## src/rtl/xadc_seq_pkg.sv

```systemverilog
// xadc_seq_pkg: shared types and constants for the XADC DRP sequencer.
//   seq_state_t : sequencer FSM states
//   VAUX*       : DRP addresses of the auxiliary channels in use
//   DATA_W_DEF  : default DRP data width
package xadc_seq_pkg;
   typedef enum logic [2:0] {IDLE, WAIT_EOC, ISSUE, WAIT_DRDY, STORE} seq_state_t;
   localparam logic [6:0] VAUX7  = 7'h17;
   localparam logic [6:0] VAUX14 = 7'h1E;
   localparam logic [6:0] VAUX15 = 7'h1F;
   localparam int DATA_W_DEF = 16;
endpackage

```

## src/rtl/xseq_chan_store.sv

```systemverilog
// xseq_chan_store: result register for one sequenced channel.
//   CLK_100MHz : system clock
//   SW3_RST    : asynchronous active-high reset, clears result and history
//   wr_en      : one-cycle write strobe for a new sample
//   din        : new sample
//   dout       : latest sample, or the 4-sample average when XSEQ_AVG4_EN is defined
// Build option XSEQ_AVG4_EN: keep a 4-deep history and output (sum of last 4) >> 2.
module xseq_chan_store
   import xadc_seq_pkg::*;
#(
   parameter int DATA_W = DATA_W_DEF
) (
   input  logic              CLK_100MHz,
   input  logic              SW3_RST,
   input  logic              wr_en,
   input  logic [DATA_W-1:0] din,
   output logic [DATA_W-1:0] dout
);
`ifdef XSEQ_AVG4_EN
   logic [DATA_W-1:0] h0, h1, h2;
   logic [DATA_W+1:0] sum;
   // The new sample plus the three before it; reset zeros count until filled.
   assign sum = {2'b00, din} + {2'b00, h0} + {2'b00, h1} + {2'b00, h2};
   always_ff @(posedge CLK_100MHz or posedge SW3_RST)
      if (SW3_RST) begin
         h0   <= '0;
         h1   <= '0;
         h2   <= '0;
         dout <= '0;
      end else if (wr_en) begin
         h0   <= din;
         h1   <= h0;
         h2   <= h1;
         dout <= sum[DATA_W+1:2];
      end
`else
   always_ff @(posedge CLK_100MHz or posedge SW3_RST)
      if (SW3_RST) dout <= '0;
      else if (wr_en) dout <= din;
`endif
endmodule

```

## src/rtl/xadc_drp_sequencer.sv

```systemverilog
// xadc_drp_sequencer: walks a DRP channel table on each XADC EOC and keeps per-channel results.
//   CLK_100MHz  : system clock
//   SW3_RST     : asynchronous active-high reset
//   enable      : sequencing enable (level)
//   eoc_in      : XADC end-of-conversion pulse
//   drdy_in     : XADC DRP data ready
//   do_in       : XADC DRP read data
//   den_out     : one-cycle DRP enable
//   daddr_out   : DRP address, held until the next read
//   ch_data     : per-channel results, channel 0 in LSBs
//   ch_idx      : channel currently being read
//   frame_valid : one-cycle pulse after the last channel of a frame is stored
//   diff_out    : ch[DIFF_POS] - ch[DIFF_NEG], floored at 0
//   timeout_err : sticky, DRDY did not arrive within TIMEOUT cycles
//   overrun_err : sticky, EOC arrived while a read was in progress
// Build option XSEQ_AVG4_EN: channel results are 4-sample averages.
module xadc_drp_sequencer
   import xadc_seq_pkg::*;
#(
   parameter int               NCH      = 3,
   parameter int               DATA_W   = DATA_W_DEF,
   parameter logic [NCH*7-1:0] CH_ADDR  = {VAUX15, VAUX14, VAUX7},
   parameter int               DIFF_POS = 0,
   parameter int               DIFF_NEG = 2,
   parameter int               TIMEOUT  = 63,
   localparam int              IW       = (NCH > 1) ? $clog2(NCH) : 1
) (
   input  logic                  CLK_100MHz,
   input  logic                  SW3_RST,
   input  logic                  enable,
   input  logic                  eoc_in,
   input  logic                  drdy_in,
   input  logic [DATA_W-1:0]     do_in,
   output logic                  den_out,
   output logic [6:0]            daddr_out,
   output logic [NCH*DATA_W-1:0] ch_data,
   output logic [IW-1:0]         ch_idx,
   output logic                  frame_valid,
   output logic [DATA_W-1:0]     diff_out,
   output logic                  timeout_err,
   output logic                  overrun_err
);
   localparam int TW = $clog2(TIMEOUT + 1);
   seq_state_t state, state_n;
   logic [TW-1:0] timer;
   logic [DATA_W-1:0] hold;
   logic captured, last, tmo_hit, busy;
   logic [DATA_W-1:0] pos, neg;
   assign last    = ch_idx == IW'(NCH - 1);
   // Abort on the TIMEOUT-th cycle after DEN unless DRDY shows up in that same cycle.
   assign tmo_hit = state == WAIT_DRDY && !drdy_in && timer == TW'(TIMEOUT - 1);
   assign busy    = state == ISSUE || state == WAIT_DRDY || state == STORE;
   assign den_out = state == ISSUE;
   always_ff @(posedge CLK_100MHz or posedge SW3_RST)
      if (SW3_RST) state <= IDLE;
      else state <= state_n;
   always_comb begin
      state_n = state;
      unique case (state)
         IDLE:      state_n = enable ? WAIT_EOC : IDLE;
         WAIT_EOC:  state_n = !enable ? IDLE : eoc_in ? ISSUE : WAIT_EOC;
         ISSUE:     state_n = WAIT_DRDY;
         WAIT_DRDY: state_n = (drdy_in || tmo_hit) ? STORE : WAIT_DRDY;
         STORE:     state_n = enable ? WAIT_EOC : IDLE;
         default:   state_n = IDLE;
      endcase
   end
   always_ff @(posedge CLK_100MHz or posedge SW3_RST)
      if (SW3_RST) begin
         ch_idx      <= '0;
         daddr_out   <= CH_ADDR[6:0];
         timer       <= '0;
         hold        <= '0;
         captured    <= 1'b0;
         frame_valid <= 1'b0;
         timeout_err <= 1'b0;
         overrun_err <= 1'b0;
      end else begin
         frame_valid <= state == STORE && last;
         timer       <= (state == WAIT_DRDY) ? timer + TW'(1) : '0;
         if (state == IDLE) ch_idx <= '0;
         if (state == STORE) ch_idx <= last ? '0 : ch_idx + IW'(1);
         // Address is loaded on the way into ISSUE so it is valid alongside DEN.
         if (state == WAIT_EOC && state_n == ISSUE) daddr_out <= CH_ADDR[int'(ch_idx)*7 +: 7];
         if (state == ISSUE) captured <= 1'b0;
         if (state == WAIT_DRDY && drdy_in) begin
            hold     <= do_in;
            captured <= 1'b1;
         end
         if (tmo_hit) timeout_err <= 1'b1;
         if (eoc_in && busy) overrun_err <= 1'b1;
      end
   for (genvar i = 0; i < NCH; i++) begin : g_ch
      xseq_chan_store #(.DATA_W(DATA_W)) u_store (
         .CLK_100MHz (CLK_100MHz),
         .SW3_RST    (SW3_RST),
         .wr_en      (state == STORE && captured && ch_idx == IW'(i)),
         .din        (hold),
         .dout       (ch_data[i*DATA_W +: DATA_W])
      );
   end
   assign pos = ch_data[DIFF_POS*DATA_W +: DATA_W];
   assign neg = ch_data[DIFF_NEG*DATA_W +: DATA_W];
   always_ff @(posedge CLK_100MHz or posedge SW3_RST)
      if (SW3_RST) diff_out <= '0;
      else diff_out <= (pos >= neg) ? pos - neg : '0;
endmodule
```

## config.mk

```make
export PLATFORM = ihp-sg13g2
export DESIGN_NAME = xadc_drp_sequencer
export DESIGN_NICKNAME = d
export VERILOG_FILES = /design/src/rtl/xadc_seq_pkg.sv /design/src/rtl/xseq_chan_store.sv /design/src/rtl/xadc_drp_sequencer.sv
export SDC_FILE = /design/constraint.sdc
export NUM_CORES = 1
export LEC_CHECK = 0
export ABC_AREA = 1
export BUFFER_PORTS_ARGS = -buffer_cell sg13g2_buf_4
export CAP_MARGIN = 20
export CORE_ASPECT_RATIO = 0.8
export CORE_UTILIZATION = 32
export CTS_BUF_LIST = sg13g2_buf_4 sg13g2_buf_8
export DETAILED_ROUTE_END_ITERATION = 12
export MAX_ROUTING_LAYER = Metal4
export PLACE_DENSITY = 0.62
export SLEW_MARGIN = 25
export SYNTH_ARGS = -nofsm -noshare
export SYNTH_HDL_FRONTEND = slang
export SYNTH_HIERARCHICAL = 1
export SYNTH_SLANG_ARGS = --single-unit
```

## constraint.sdc

```tcl
create_clock -name CLK_100MHz -period 4.3 [get_ports CLK_100MHz]
set_input_delay 0.215 -clock CLK_100MHz [delete_from_list [all_inputs] [get_ports CLK_100MHz]]
set_output_delay 0.215 -clock CLK_100MHz [all_outputs]
set_load 0.01 [all_outputs]
```

==> results_dict.tcl, run 1 <==
set metrics [dict create \
    layout_setup_ws_ns 2.26 \
    viasPerCell 5.24 \
    regArea_sq_mm 0.00480 \
    antenna_found_initial 0 \
    final_antenna_net_count 0 \
    grt_pass1_wl_microns 24300 \
    drc 0 \
    synth_cell_types 28 \
    track_usage 0.0754 \
    num_rows 38 \
    synth_area_leaders "dfrbpq_1, nand2_1, nand2_2" \
    die_x_microns 219 \
    slew_viol_final 0 \
    cts_tree "done" \
    wl_metal2_microns 7960 \
    clk_latency_ns 0.24 \
    cp.required_ns 4.41 \
    cellLeakagePower_nw 1070 \
    cts_resized 0 \
    period_needed_ns 2.04 \
    clock_sinks 98 \
    wl_per_cell_microns 25.0 \
    routed-via-count 3272 \
    cts-hold-fix-buffers 0 \
    p_per_area_mw_per_mm2 268 \
    core_area_sq_mm 0.0264 \
    relSlewSlack 0.824 \
    period_share 0.475 \
    finClkSkew_ns 0.00665 \
    tightest_slew_ns 0.442 \
    cp_slowest_stage_delay_ns 0.32 \
    taps 0 \
    clockBufferDepth 2 \
    wl_metal3_microns 7590 \
    cp-end-kind "register" \
    finalSetupTns_ns 0 \
    synth_top_area_frac 0.553 \
    crit_top_cell "nand2_2" \
    cts.clk_slew.worst_paths_ns 0.03 \
    cp-start-kind "register" \
    preCtsSetupSlack_ns 2.25 \
    violations "max-fanout violations" \
    first_pass_iters 4 \
    die-area_sq_mm 0.0400 \
    syn_inst 486 \
    drive_gt1_frac 0.317 \
    fillers 1654 \
    synth.largest_area_cell "dfrbpq_1" \
    numPortBuffers 95 \
    path_cells "nor2_2, o21ai_1, nand2_1, nand2_2, nand2_2, nand2_2, nand2_2, nand2_2, nand3_1, nand2_1, nand3_1, nand2_2, nand2_2, nand2_2, nand2_2, nand2_2, nand3_1, buf_1, a21oi_1" \
    cts_root_buffer "buf_8" \
    dpl_cell_area_sq_mm 0.00987 \
    status "complete, but fails checks" \
    layout.nets 633 \
    yosys_warnings 6 \
    initial_utilization 0.329 \
    holdWs_ns 0.172 \
    path_max_fanout 8 \
    drv_fanout 1 \
    avgSynthCellArea_sq_um 17.9 \
    setup.worst_path.class "register to register" \
    h-tree-depth 4 \
    wl_microns 15600 \
    crit_arrival_ns 2.15 \
    cts_buffers 17 \
    area_growth_pct 19.1 \
    grt_max_degree 17 \
    ys_seq_area_frac 0.553 \
    timing.final.hold_violations 0 \
    cpMaxStageDelayCell "nand3_1" \
    ir_drop_mv 5.88 \
    diodes 0 \
    die_y_microns 182 \
    place_congestion 0.620 \
    max_freq_mhz 489 \
    drv_cap 0 \
    setup-violations-final 0 \
    pin_count 98 \
    post-cts-setup-buffers 0 \
    ys_seq_elements 98 \
    drt_iter0_markers 106 \
    rsz0062_at_grt "no" \
    first_global_vias 3641 \
    syn_area_sq_mm 0.00869 \
    multi_input_area_sq_mm 0.00316 \
    hpwl_microns 12700 \
    metal4_length_microns 31 \
    gr-total-overflow 0 \
    final_cell_mix "nand2_1, dfrbpq_1, buf_4" \
    design_area_sq_mm 0.0103 \
    hp-class "input pin to register" \
    final_common_cell "nand2_1" \
]
==> Yosys cell counts <==
cell	n
a21o_1	1
a21oi_1	11
a21oi_2	10
a22oi_1	1
and2_1	7
buf_1	8
buf_16	6
buf_4	1
buf_8	3
dfrbpq_1	98
inv_1	34
inv_16	3
inv_2	2
mux2_1	16
nand2_1	124
nand2_2	70
nand2b_1	10
nand3_1	7
nand3b_1	1
nor2_1	28
nor2_2	1
nor2b_1	4
nor3_1	9
nor4_1	1
o21ai_1	10
tielo	1
xnor2_1	13
xor2_1	6
==> logic make-up after synthesis <==
family | after synthesis | share of synthesized area
other | 1 | 0.000835
buffers and inverters | 57 | 0.0827
and+or+nand+nor | 262 | 0.257
DFF | 98 | 0.553
muxes | 16 | 0.0334
xor gates and xnor gates | 19 | 0.0317
AOI/OAI and AO/OA | 33 | 0.0413
==> power by group <==
group	switching (mW)	internal, mW
clock network	0.237	0.298
registers	0.113	1.51
logic	0.315	0.294
==> sequential cells by signal, indices dropped and copies added (netlist names) <==
signal and count:
captured 1, ch_idx 2, daddr_out 3, diff_out 16, frame_valid 1, g_ch.u_store/dout 48
hold 16, overrun_err 1, state 3, timeout_err 1, timer 6
==> per-stage QoR <==
step	instances	utilization	power, mW
2_1_floorplan	487	-	2.02
4_1_cts	624	0.392	2.80
6_report	624	0.392	2.77
5_1_grt	624	0.392	2.92
3_5_place_dp	593	0.374	2.26
3_3_place_gp	593	0.374	2.25
==> critical path, delay by kind of cell, from the launching register on <==
family / cells / cell delay (ns)
flops: 1 / 0.22
simple gates: 16 / 1.21
buf+inv: 1 / 0.25
compound gates: 2 / 0.25
==> per-layer routing <==
metal / global-route usage / vias up / share of wire
Metal5: - / - / 0
Metal4: 0 / 0 / 0.0020
Metal3: 0.0961 / 12 / 0.49
Metal2: 0.124 / 1418 / 0.51
Metal1: - / 1842 / -
==> cell type report <==
type,instances,area share
inverters,39,0.0293
clock buffers,17,0.0388
multi-input cells,330,0.306
flip-flops and latches,98,0.464
repair buffers,124,0.154
clock inverters,14,0.00737
tie cells,2,0.00140
==> worst paths after layout <==
path                                    startpoint                      end  slack (ns)  depth (start not counted)
hold reg to reg                           timer[0]                 timer[0]        0.29                          1
hold / removal                            do_in[5]                  hold[5]        0.17                          2
setup reg to reg           g_ch[0].u_store/dout[0]              diff_out[2]        2.26                         19
min in group asynchronous                  SW3_RST  g_ch[1].u_store/dout[6]        0.23                          2
setup / recovery           g_ch[0].u_store/dout[0]              diff_out[2]        2.26                         19
max in group asynchronous                  SW3_RST                 timer[0]        3.21                          5
No activity file was read; power rests on OpenSTA's default activity.
==> inputs of run 2 (changes only) <==
Settings changed: PLACE_DENSITY 0.62 to 0.64.
Clock period 4.3 ns to 1.8 ns, I/O delays scaled along.
==> run 2 against run 1 <==
Against the previous run:
- the run still ends with max-fanout violations unresolved
- non-clock buffer count up 11
- utilization is 0.38 points higher
- count of clock-buffer cells in the layout unchanged
- first-iteration DRC count increased by 8.5%
- sequential power grew 140%
- die area unchanged
- register-to-register slack got worse by 2.1 ns
- routed wire length increased by 2.9%
- combinational power grew to 2.5 times the previous value
- total power is 140% higher
- critical path type unchanged
- via count is 5.3% higher
==> results_dict.tcl, run 2 (synthesis gave the netlist of run 1 again) <==
set metrics [dict create \
    cp.required_ns 1.90 \
    finalSetupTns_ns 0 \
    first_pass_iters 4 \
    top_register "g_ch.u_store/dout" \
    slew_viol_final 0 \
    die-area_sq_mm 0.0400 \
    pin_count 98 \
    grt_pass1_wl_microns 25300 \
    drc 0 \
    gr-total-overflow 0 \
    area_growth_pct 20.3 \
    finClkSkew_ns 0.00359 \
    final_common_cell "nand2_1" \
    rsz0062_at_grt "no" \
    first_global_vias 3804 \
    ir_drop_mv 15.0 \
    period_needed_ns 1.66 \
    wl_microns 16000 \
    cts_root_buffer "buf_8" \
    final_cell_mix "nand2_1, buf_4, dfrbpq_1" \
    hpwl_microns 13200 \
    grt_max_degree 17 \
    power_mw 6.67 \
    die_y_microns 182 \
    clock_sinks 98 \
    num_rows 38 \
    violations "max-fanout violations" \
    dpl_cell_area_sq_mm 0.00991 \
    design_area_sq_mm 0.0104 \
    die_x_microns 219 \
    final_util 0.396 \
    h-tree-depth 4 \
    wl_metal2_microns 8450 \
    track_usage 0.0774 \
    initial_utilization 0.329 \
    cp-start-kind "register" \
    wl_metal3_microns 7470 \
    max_freq_mhz 602 \
    timing.final.hold_violations 0 \
    clk_latency_ns 0.23 \
    setup-violations-final 0 \
    clockBufferDepth 2 \
    fillers 1647 \
    hp-class "input pin to register" \
    taps 0 \
    cts_buffers 17 \
    path_max_fanout 8 \
    viasPerCell 5.43 \
    reg_top3 "g_ch.u_store/dout (48), diff_out (16), hold (16)" \
    p_per_area_mw_per_mm2 638 \
    cts_tree "done" \
    tightest_slew_ns 0.276 \
    drt_iter0_markers 115 \
    core_area_sq_mm 0.0264 \
    drv_fanout 1 \
    place_congestion 0.603 \
    cellLeakagePower_nw 1060 \
    largest_reg_flops 48 \
    status "complete, but fails checks" \
    period_share 0.923 \
    numPortBuffers 95 \
    diodes 0 \
    wl_per_cell_microns 25.2 \
    metal4_length_microns 115 \
    drive_gt1_frac 0.321 \
    cts-hold-fix-buffers 0 \
    crit_arrival_ns 1.77 \
    final_antenna_net_count 0 \
    antenna_found_initial 0 \
    layout.nets 644 \
    setup.worst_path.class "register to register" \
    routed-via-count 3447 \
    cts.clk_slew.worst_paths_ns 0.03 \
    relSlewSlack 0.890 \
    cp-end-kind "register" \
    drv_cap 0 \
]
==> run 2: layout make-up <==
| type | count | area, sq um | share of cell area |
|---|---|---|---|
| Clock buffer | 17 | 401 | 0.0384 |
| Timing Repair Buffer | 135 | 1690 | 0.161 |
| Inverter | 39 | 303 | 0.0290 |
| Clock inverter | 14 | 76.2 | 0.00729 |
| Sequential cell | 98 | 4810 | 0.460 |
| Tie cell | 2 | 14.5 | 0.00139 |
| Multi-Input combinational cell | 330 | 3160 | 0.303 |
==> run 2: final timing paths <==
check	start	end	slack, ns	depth (start not counted)
setup / recovery	g_ch[0].u_store/dout[1]	diff_out[3]	0.14	19
hold / removal	do_in[10]	hold[10]	0.05	2
setup reg to reg	g_ch[0].u_store/dout[1]	diff_out[3]	0.14	19
hold reg to reg	timer[0]	timer[0]	0.28	1
max in group asynchronous	SW3_RST	diff_out[10]	1.04	4
min in group asynchronous	SW3_RST	g_ch[0].u_store/dout[1]	0.20	2
==> run 2: where the power goes <==
group          internal [mW]  total (mW)  switching (mW)
Clock                  0.712        1.26           0.544
Sequential              3.61        3.88           0.267
Combinational          0.761        1.53           0.769
Total                   5.08        6.67            1.58
==> run 2: per-stage QoR <==
step / hold WS [ns] / setup WS [ns] / cells
2_1_floorplan: 0.198 / 0.175 / 487
3_3_place_gp: 0.274 / 0.121 / 598
3_5_place_dp: 0.276 / 0.0493 / 598
4_1_cts: 0.0281 / 0.0417 / 629
5_1_grt: 0.0164 / 0.00351 / 635
6_report: 0.0495 / 0.139 / 635
==> run 2: worst max-delay path, stage by stage (launching register included) <==
cell and delay (ns):
dfrbpq_2 0.20, nor2_1 0.05, o21ai_1 0.13, nand2_1 0.08, nand2_2 0.05, nand2_2 0.05
nand2_2 0.04, nand2_2 0.06, nand2_2 0.04, nand3_1 0.11, nand2_1 0.07, nand3_1 0.09
nand2_2 0.05, nand2_2 0.05, nand2_2 0.05, nand2_2 0.05, nand2_2 0.04, nand3_1 0.10
buf_4 0.13, a21oi_1 0.07
==> run 2: what timing repair did <==
item / in CTS / in global routing
gates resized for setup: 0 / 7
setup buffers: 0 / 6
setup endpoints to repair: 0 / 14
==> run 2: routing by layer <==
| layer | part of all wire | track usage |
|---|---|---|
| Metal2 | 0.53 | 0.134 |
| Metal3 | 0.47 | 0.0938 |
| Metal4 | 0.0072 | 0 |
| Metal5 | 0 | - |
